--- src/rtl/tdm_demux_1in_4out.sv ---
// Receive side of a 4-channel TDM link.
// Locks to frame sync and deserialises the MSB-first bit stream into four W-bit channel words.

module tdm_chan_reg #(
    parameter int W = 8
) (
    input  logic         clk,
    input  logic         rst_n,
    input  logic         we,
    input  logic [W-1:0] d,
    output logic [W-1:0] q
);
    always_ff @(posedge clk or negedge rst_n) begin
        if (!rst_n)  q <= '0;
        else if (we) q <= d;
    end
endmodule

module tdm_demux_1in_4out #(
    parameter int W = 8
) (
    input  logic         clk,
    input  logic         rst_n,
    input  logic         bit_en,
    input  logic         din,
    input  logic         fsync,
    output logic [W-1:0] out0,
    output logic [W-1:0] out1,
    output logic [W-1:0] out2,
    output logic [W-1:0] out3,
    output logic [3:0]   ch_valid,
    output logic         frame_done,
    output logic         sync_err,
    output logic         locked,
    output logic [1:0]   slot
);
    localparam int CW = $clog2(W) + 1;

    typedef enum logic {HUNT, RECV} state_t;

    state_t              state;
    logic [W-2:0]        sr;
    logic [CW-1:0]       bit_cnt;
    logic [W-1:0]        word;
    logic                at_sync;
    logic                last_bit;
    logic                in_frame;
    logic                wr;
    logic [3:0][W-1:0]   outq;
    logic [3:0]          we;

    assign word     = {sr, din};
    assign at_sync  = (bit_cnt == '0) && (slot == 2'd0);
    assign last_bit = (bit_cnt == CW'(W - 1));
    // A bit continues the current frame only if fsync appears exactly where it is expected.
    assign in_frame = (state == RECV) && (at_sync ? fsync : !fsync);
    assign wr       = bit_en && in_frame && last_bit;

    genvar g;
    generate
        for (g = 0; g < 4; g++) begin : g_ch
            assign we[g] = wr && (slot == 2'(g));
            tdm_chan_reg #(.W(W)) u_reg (
                .clk   (clk),
                .rst_n (rst_n),
                .we    (we[g]),
                .d     (word),
                .q     (outq[g])
            );
        end
    endgenerate

    assign out0 = outq[0];
    assign out1 = outq[1];
    assign out2 = outq[2];
    assign out3 = outq[3];

    always_ff @(posedge clk or negedge rst_n) begin
        if (!rst_n) begin
            state      <= HUNT;
            sr         <= '0;
            bit_cnt    <= '0;
            slot       <= 2'd0;
            locked     <= 1'b0;
            ch_valid   <= 4'b0;
            frame_done <= 1'b0;
            sync_err   <= 1'b0;
        end else begin
            ch_valid   <= 4'b0;
            frame_done <= 1'b0;
            sync_err   <= 1'b0;
            if (bit_en) begin
                case (state)
                    HUNT: begin
                        if (fsync) begin
                            state   <= RECV;
                            locked  <= 1'b1;
                            sr      <= (W-1)'(din);
                            bit_cnt <= CW'(1);
                            slot    <= 2'd0;
                        end
                    end
                    RECV: begin
                        if (at_sync && !fsync) begin
                            sync_err <= 1'b1;
                            state    <= HUNT;
                            locked   <= 1'b0;
                        end else if (!at_sync && fsync) begin
                            // Early marker: drop the partial frame and restart slot 0 on this bit.
                            sync_err <= 1'b1;
                            sr       <= (W-1)'(din);
                            bit_cnt  <= CW'(1);
                            slot     <= 2'd0;
                        end else if (last_bit) begin
                            ch_valid   <= we;
                            frame_done <= (slot == 2'd3);
                            bit_cnt    <= '0;
                            slot       <= slot + 2'd1;
                            sr         <= word[W-2:0];
                        end else begin
                            bit_cnt <= bit_cnt + 1'b1;
                            sr      <= word[W-2:0];
                        end
                    end
                    default: state <= HUNT;
                endcase
            end
        end
    end
endmodule

--- config.mk ---
export PLATFORM = asap7
export DESIGN_NAME = tdm_demux_1in_4out
export DESIGN_NICKNAME = d
export VERILOG_FILES = /design/src/rtl/tdm_demux_1in_4out.sv
export SDC_FILE = /design/constraint.sdc
export NUM_CORES = 1
export LEC_CHECK = 0
export ABC_AREA = 0
export BUFFER_PORTS_ARGS = -buffer_cell BUFx2_ASAP7_75t_R
export CAP_MARGIN = 5
export CORE_MARGIN = 1
export CORE_UTILIZATION = 55
export CORNER = TC
export CTS_CLUSTER_SIZE = 28
export DETAILED_ROUTE_END_ITERATION = 16
export PLACE_DENSITY = 0.86
export SLEW_MARGIN = 40
export SYNTH_ARGS = -nofsm -noshare
export SYNTH_HDL_FRONTEND = slang
export SYNTH_SLANG_ARGS = --single-unit
--- constraint.sdc ---
# times in ps, capacitances in fF
create_clock -name clk -period 321 [get_ports clk]
set_input_delay 64.2 -clock clk [delete_from_list [all_inputs] [get_ports clk]]
set_output_delay 64.2 -clock clk [all_outputs]
set_load 2 [all_outputs]
==> results of run 1 <==
==> power breakdown <==
group	switching [mW]	total [mW]	internal, mW	leakage [nW]
sequential	0.0270	0.215	0.188	8.18
clock	0.0652	0.0864	0.0213	0.637
combinational	0.102	0.180	0.0780	21.5
==> worst max-delay path, delay by kind of cell, from the launching register on <==
family,cells,cell delay (ps)
DFF,1,90
AOI/OAI and AO/OA,1,23
and+or+nand+nor,3,170
==> layout make-up <==
class                   count  area, sq um
fillers                   322         19.6
well taps                  58         1.69
flip-flops and latches     52         19.7
clock buffers               5        0.365
inverters                  55         2.42
repair buffers             50         3.73
multi-input cells         124         12.8
tie cells                  52         2.27
clock inverters             3        0.467
==> metrics by stage <==
stage	power, mW	area [sq um]	setup WS [ps]	hold slack [ps]
2_1_floorplan	0.356	38.3	45.4	43.0
3_5_place_dp	0.400	42.6	26.5	58.8
5_1_grt	0.498	43.4	12.3	16.4
3_3_place_gp	0.397	42.6	30.8	58.3
4_1_cts	0.482	43.4	19.0	18.6
6_report	0.481	43.4	15.0	16.6
==> final timing paths <==
path	from	endpoint	slack, ps	depth (start not counted)
setup / recovery	bit_cnt[1]	g_ch[1].u_reg.q[1]	15	4
hold / removal	rst_n	g_ch[2].u_reg.q[6]	17	1
setup reg to reg	bit_cnt[1]	g_ch[1].u_reg.q[1]	15	4
hold reg to reg	g_ch[1].u_reg.q[6]	g_ch[1].u_reg.q[6]	55	1
max in group asynchronous	rst_n	locked	259	1
min in group clk	bit_en	state	19	2
==> sequential cells by signal, summed over array words and instances, names as in the netlist <==
signal	cells
slot	2
ch_valid	4
sr	7
bit_cnt	4
locked	1
sync_err	1
state	1
g_ch.u_reg.q	32
==> metal layers <==
layer | up-vias | GRT usage
M5 | 0 | 0.0287
M7 | - | 0
M2 | 1329 | 0.183
M1 | 958 | -
M4 | 30 | 0.0284
M3 | 177 | 0.160
M6 | 0 | 0
==> placed cells by master (no fill, tap or decap), drive strengths merged <==
| master | Yosys | final |
|---|---|---|
| AND2 | 6 | 6 |
| AND3 | 6 | 6 |
| AND4 | 15 | 15 |
| AO21 | 8 | 8 |
| AO22 | 6 | 6 |
| AO221 | 1 | 1 |
| AOI21 | 8 | 8 |
| AOI211 | 2 | 2 |
| BUF | 13 | 55 |
| CKINVDC | 0 | 1 |
| DFFASRHQN | 52 | 52 |
| INV | 55 | 57 |
| NAND2 | 4 | 4 |
| NAND3 | 1 | 1 |
| NOR2 | 5 | 5 |
| NOR3 | 1 | 1 |
| OA21 | 29 | 29 |
| OAI21 | 2 | 2 |
| OR2 | 1 | 1 |
| OR3 | 8 | 8 |
| OR4 | 20 | 20 |
| OR5 | 1 | 1 |
| TIEHI | 1 | 52 |
==> logic make-up after synthesis <==
logic type	count (synthesis)	share of synthesized area
simple gates	68	0.184
buf+inv	68	0.0979
compound gates	56	0.170
flops	52	0.547
other cells	1	0.00121
==> results.md, run 1 <==
* Final HPWL from detailed placement at around 480 um
* Clock Skew at between 6 and 7 ps
* Residual DRC at 0
* Largest net degree at the start of global routing at 53
* Initial DRT Pass Iterations at 3
* Total gr overflow at 0
* Fin. Hold Viols at 0
* Diode count at 0
* Hold Buf Count CTS at 0
* Static Leak at ~30 nW
* Ys flop type: DFFASRHQNx1
* Leading area contributor after synthesis: DFFASRHQNx1
* RSZ-0062 raised after global routing: false
* GR Util All Layers at 0.0814
* Vias per inst at 6.25
* Asr flop ratio synth at 1.00
* Post-Syn Area at about 36 sq um
* Crit-path max FO at 10
* CTS tree: done
* First-pass GRT wire length at about 1100 um
* CTS max path bufs at 2
* Startpoint types: flip-flop
* Layout Area Growth over Synthesis at 20.5%
* Clock root buffer: BUFx2
* Avg Cell Area, Syn at about 0.15 sq um
* CTS sink cnt at 52
* Setup Fix Bufs, Post-CTS at 0
* Crit path cell chain: OR3x1 -> OR4x2 -> OR4x1 -> AOI21x1
* Final ANT Viol Nets at 0
* Port Buffers at 45
* Yosys top cell area share at 0.547
* Register area share after synthesis at 0.547
* PwrDens at 11100 nW/um^2
* WL/cell at approximately 1.6 um
* Highest routed layer: M5
* Synth Register Bits at 52
* Vias in the first global route at between 2000 and 2500
* Placed insts at between 300 and 400
* Total number of vias at about 2500
* Max frequency at between 3000 and 4000 MHz
* Final-stage net count at roughly 350
* I/O pin count at between 40 and 50
* Starting Density at 0.572
* HP Class: in -> async
* Synthesis warning total at 1
* Synth Instances at roughly 250
* Setup TNS at 0 ps
* Synth cell types at 27
* Core area at 63.0 sq um
* Die height at 10.1 um
* M3 WL post-DR at around 320 um
* Crit-path slowest cell: DFFASRHQNx1
* Maxcap violations at 0
* Final std cells w/o fill at 399
* H-tree Lvls at 2
* Most instantiated cells after synthesis: 54 x INVx1, 52 x DFFASRHQNx1, 29 x OA21x2, 19 x OR4x1, 15 x AND4x1
* TritonCTS buffer count at 5
* CP endpoint kind: flip-flop
* WL M2 at about 220 um
* Slew headroom at 0.502
* Count leader, synth: INVx1
* CP required at ~360 ps
* Clk Latency, worst-skew pair at ~60 ps
* Resized Gates After CTS at 0
* Maximum vdd drop at 3.14 mV
* Num rows at 29
* Final Wtd Congestion at around 0.56
* Final Max Slew Viols at 0
* Drt initial violations at 95
* Finished Core Util at 0.689
* CP arrival at ~350 ps
* Die area at approximately 100 sq um
* Die Width at 10.1 um
* Worst path max stage delay at about 90 ps
* Fin crit share at 0.953
* Area contributors post-synth: DFFASRHQNx1 55%, OA21x2 8.2%, INVx1 6.6%, OR4x1 5.4%, AND4x1 4.2%
* Status: finished, final reports clean
* M4 WL at about 74 um
* Share of layout cells above drive strength 1 at 0.284
* Total wire length at approximately 640 um
* Worst Max-Slew Pin Slew at roughly 160 ps
* Final setup fails at 0
* Final min period at a little over 300 ps
* Clock slew at reported path FFs at 50 ps
* Worst setup path class: reg -> reg
(Power assumes the default switching activity.)
==> run 2: changes to the inputs <==
- SYNTH_HIERARCHICAL: default -> 1
- SYNTH_MINIMUM_KEEP_SIZE: default -> 0
==> run 2 against run 1 <==
Fmax grew 11%; core utilization down 2.4 points; die area up 1.5%; critical path type unchanged; critical endpoint is now g_ch[1].u_reg/q[3]; largest cell class unchanged.
==> results.md, run 2 <==
* Status: finished, final reports clean
* Avg Cell Area, Syn at between 0.15 and 0.2 sq um
* Ys flop type: DFFASRHQNx1
* Setup Fix Bufs, Post-CTS at 0
* Crit-path max FO at 17
* HP Class: in -> async
* PwrDens at between 10000 and 15000 nW/um^2
* Final min period at roughly 280 ps
* Multi-input combinational cell area at about 12 sq um
* Port Buffers at 45
* Post-Syn Area at between 30 and 40 sq um
* WL/cell at about 1.5 um
* Total gr overflow at 0
* CTS max path bufs at 2
* Worst path max stage delay at 87 ps
* Most frequent cells in the layout: 54 x INVx1, 52 x DFFASRHQNx1, 52 x TIEHIx1, 49 x BUFx2, 35 x NOR2x1
* Most common cell type on the critical path: NOR3x1
* Maxcap violations at 0
* Startpoint types: flip-flop
* Most common cell after layout, fill and taps aside: INVx1
* Synthesis warning total at 36
* CP required at between 300 and 400 ps
* Synth Register Bits at 52
* TritonCTS buffer count at 5
* H-tree Lvls at 2
* Final Wtd Congestion at ~0.53
* Synth cell types at 29
* # fillers at approximately 340
* Asr flop ratio synth at 1.00
* Core area at between 60 and 70 sq um
* Clock Skew at about 7.4 ps
* Clock slew at reported path FFs at between 50 and 60 ps
* Crit-path slowest cell: DFFASRHQNx1
* Slew headroom at 0.488
* Layout Area Growth over Synthesis at 15.0%
* CTS sink cnt at 52
* First-pass GRT wire length at between 900 and 1000 um
* Maximum vdd drop at 3.75 mV
* Largest net degree at the start of global routing at 53
* CP endpoint kind: flip-flop
* Initial DRT Pass Iterations at 2
* GR Util All Layers at 0.0726
* Clock root buffer: BUFx2
* Final ANT Viol Nets at 0
* Fin crit share at 0.861
* Starting Density at 0.579
* Synth Instances at 243
* Share of layout cells above drive strength 1 at 0.241
* Most instantiated cells after synthesis: 54 x INVx1, 52 x DFFASRHQNx1, 35 x NOR2x1, 30 x AO21x1
* Register area share after synthesis at 0.537
* Residual DRC at 0
* Max frequency at ~3600 MHz
* Reg with most FFs: g_ch.u_reg/q
* Final-stage net count at around 340
* Worst Max-Slew Pin Slew at 164 ps
* Final HPWL from detailed placement at about 450 um
* CTS tree: done
* Static Leak at roughly 30 nW
* Resized Gates After CTS at 0
* Top Registers: g_ch.u_reg/q x32, sr x7
* FF+latch area at 19.7 sq um
* Hold Buf Count CTS at 0
* Fin. Hold Viols at 0
* Num rows at 29
* Final Max Slew Viols at 0
* Total wire length at approximately 600 um
* Power Total at between 400 and 500 uW
* Die area at 103 sq um
* Max reg flops at 32
* Worst setup path class: reg -> reg
* I/O pin count at 46
* Drt initial violations at 89
* Final setup fails at 0
* Total number of vias at between 2000 and 2500
* Diode count at 0
* Count leader, synth: INVx1
* Crit path cell chain: NOR3x1 -> NAND2x1 -> NOR3x1 -> AND3x1 -> BUFx3 -> NOR2x1 -> AO21x1
* Die height at between 10 and 15 um
* Die Width at between 10 and 15 um
* CP arrival at about 320 ps
* RSZ-0062 raised after global routing: false
* Leading area contributor after synthesis: DFFASRHQNx1
* Clk Latency, worst-skew pair at about 60 ps
* Vias per inst at between 5 and 6
* Area contributors post-synth: DFFASRHQNx1 54%, NOR2x1 8.3%, AO21x1 7.1%, INVx1 6.4%, BUFx12f 5.7%
* Setup TNS at 0 ps
* Vias in the first global route at about 2100
* Yosys top cell area share at 0.537
[run 2: cell count changes after synthesis, sizes merged, moves of 5 or more]
cell,before,now
AOI21,8,2
OA21,29,8
AO22,6,0
OR4,20,1
AND4,15,4
OAI22,0,6
NOR2,5,35
AO21,8,38
OR3,8,3
[run 2: per-stage QoR]
stage | worst slack, ps | hold WS [ps] | cells | area [sq um] | utilization
floorplan | 43.1 | 43.0 | 290 | 38.8 | -
global placement | 59.2 | 57.2 | 382 | 41.3 | 0.651
detailed placement | 53.9 | 57.9 | 382 | 41.3 | 0.651
CTS | 47.7 | 21.6 | 390 | 42.2 | 0.666
global route | 35.9 | 17.7 | 390 | 42.2 | 0.666
finish | 44.7 | 15.7 | 390 | 42.2 | 0.666
[run 2: report_power, final]
part           internal [mW]  switching (mW)
clock                 0.0230          0.0678
combinational         0.0654          0.0741
sequential             0.196          0.0263
[run 2: final cells by class]
cell class	count	share of cell area
Clock buffer	5	0.00863
Inverter	54	0.0559
Tap cell	58	0.0401
Multi-Input combinational cell	117	0.276
Clock inverter	3	0.0128
Timing Repair Buffer	49	0.0863
Tie cell	52	0.0539
Sequential cell	52	0.467
[run 2: path summary, 6_finish.rpt]
path / start / endpoint / slack [ps] / cells after the start
worst max register to register: bit_cnt[0] / g_ch[1].u_reg/q[3] / 45 / 7
worst min-delay path: rst_n / g_ch[1].u_reg/q[6] / 16 / 1
worst min register to register: sr[2] / sr[3] / 54 / 1
max in group asynchronous: rst_n / ch_valid[0] / 260 / 1
worst max-delay path: bit_cnt[0] / g_ch[1].u_reg/q[3] / 45 / 7
min in group clk: din / g_ch[3].u_reg/q[0] / 23 / 2
[run 2: cells by family (layout without fill, tap and decap cells)]
logic type | Yosys count | after routing | share of synthesized area
simple gates | 56 | 56 | 0.142
other cells | 5 | 52 | 0.00596
compound gates | 61 | 61 | 0.175
buf+inv | 69 | 111 | 0.140
flops | 52 | 52 | 0.537
[run 2: metal layers]
metal | global-route usage | vias to the layer above | routed length, um
M6 | 0 | 0 | 0
M3 | 0.155 | 150 | 313
M1 | - | 875 | -
M5 | 0.0218 | 0 | 24
M2 | 0.153 | 1267 | 201
M4 | 0.0242 | 27 | 60
M7 | 0 | - | 0
[run 2: critical path, delay by kind of cell, from the launching register on]
kind | cells | cell delay (ps)
flops | 1 | 87
compound gates | 1 | 19
simple gates | 5 | 118
buf+inv | 1 | 33
==> run 3: changes to the inputs <==
- CORE_ASPECT_RATIO: default -> 0.8
- SYNTH_HIERARCHICAL: 1 -> default
- SYNTH_MINIMUM_KEEP_SIZE: 0 -> default
- clock period: 321 -> 355 ps (I/O delays scaled with it)
==> run 3 against run 2 <==
Global-route usage grew 0.58 points; highest routed layer unchanged; via count grew 10%; combinational power grew 12%.
==> results.md, run 3 (synthesis results as in run 1) <==
* Max frequency at roughly 3300 MHz
* Final setup fails at 0
* WL/cell at about 1.7 um
* CP endpoint kind: flip-flop
* Setup ws final at 47.4 ps
* Maxcap violations at 0
* Die height at ~9 um
* Hold Buf Count CTS at 0
* CP arrival at roughly 350 ps
* Final HPWL from detailed placement at between 400 and 500 um
* Clock Skew at 6.34 ps
* First-pass GRT wire length at 1040 um
* Crit-path max FO at 10
* Clock slew at reported path FFs at ~47 ps
* Status: finished, final reports clean
* Final-stage net count at approximately 340
* Setup TNS at 0 ps
* CTS tree: done
* Drt initial violations at 56
* Vias per inst at 6.51
* Hold Worst Slack at around 23 ps
* Worst Max-Slew Pin Slew at between 150 and 200 ps
* FF-to-FF path depth at 4
* Setup Fix Bufs, Post-CTS at 0
* Resized Gates After CTS at 0
* PwrDens at about 10000 nW/um^2
* Port Buffers at 45
* Clk Latency, worst-skew pair at roughly 57 ps
* Total wire length at 656 um
* Final Wtd Congestion at around 0.53
* H-tree Lvls at 2
* Vias in the first global route at approximately 2200
* Clock root buffer: BUFx2
* CTS sink cnt at 52
* Final Max Slew Viols at 0
* Most common cell after layout, fill and taps aside: INVx1
* Worst slack, placed at roughly 55 ps
* Top Registers: g_ch.u_reg.q x32, sr x7
* Worst setup path class: reg -> reg
* Share of layout cells above drive strength 1 at 0.282
* Core area at 63.3 sq um
* Residual DRC at 0
* Fin. Hold Viols at 0
* Startpoint types: flip-flop
* Starting Density at 0.570
* GR Util All Layers at 0.0783
* Final min period at 308 ps
* Final ANT Viol Nets at 0
* Most frequent cells in the layout: 54 x INVx1, 52 x DFFASRHQNx1, 52 x TIEHIx1, 50 x BUFx2, 29 x OA21x2
* Slew headroom at 0.465
* Fin crit share at 0.866
* Power Total at approximately 440 uW
* HP Class: in -> async
* Reg with most FFs: g_ch.u_reg.q
* I/O pin count at 46
* Total gr overflow at 0
* Diode count at 0
* TritonCTS buffer count at 5
* Static Leak at just over 30 nW
* Max reg flops at 32
* CTS max path bufs at 2
* CP required at ~400 ps
* Die area at 102 sq um
* Largest net degree at the start of global routing at 53
* Maximum vdd drop at between 2 and 3 mV
* RSZ-0062 raised after global routing: false
* Total number of vias at roughly 2600
* Num rows at 26
* Initial DRT Pass Iterations at 4
* Layout Area Growth over Synthesis at 19.4%
* Die Width at roughly 11 um
==> run 3: cell type report <==
type	instances	area (sq um)
clock buffers	7	0.642
repair buffers	49	3.65
fillers	329	20.3
tie cells	52	2.27
well taps	52	1.52
inverters	55	2.42
clock inverters	1	0.0729
flip-flops and latches	52	19.7
multi-input cells	124	12.8
==> run 3: power by group <==
group / switching [mW] / total [mW] / internal [mW]
logic: 0.0883 / 0.157 / 0.0685
clock network: 0.0524 / 0.0825 / 0.0301
registers: 0.0273 / 0.198 / 0.170
==> run 3: per-layer routing <==
layer | routed length (um) | track usage
M7 | 0 | 0
M6 | 0 | 0
M2 | 257 | 0.194
M5 | 18 | 0.0212
M4 | 80 | 0.0325
M3 | 299 | 0.140
==> run 3: critical path: stages, from the launching register on <==
cell,delay [ps]
DFFASRHQNx1,93
OR3x1,45
OR4x2,50
OR4x1,76
AOI21x1,24
==> run 3: path summary, 6_finish.rpt <==
path,start,end,slack [ps]
max in group asynchronous,rst_n,g_ch[3].u_reg.q[2],279
worst max-delay path,bit_cnt[0],g_ch[1].u_reg.q[2],47
worst min register to register,g_ch[1].u_reg.q[4],g_ch[1].u_reg.q[4],56
min in group clk,bit_en,state,31
worst max register to register,bit_cnt[0],g_ch[1].u_reg.q[2],47
worst min-delay path,rst_n,g_ch[1].u_reg.q[7],23
==> run 3: through the flow <==
| step | instances | utilization | cell area, sq um |
|---|---|---|---|
| after floorplan | 296 | - | 38.3 |
| after global placement | 384 | 0.669 | 42.3 |
| after detailed placement | 384 | 0.669 | 42.3 |
| after CTS | 392 | 0.680 | 43.1 |
| after global routing | 392 | 0.680 | 43.1 |
| final | 392 | 0.680 | 43.1 |
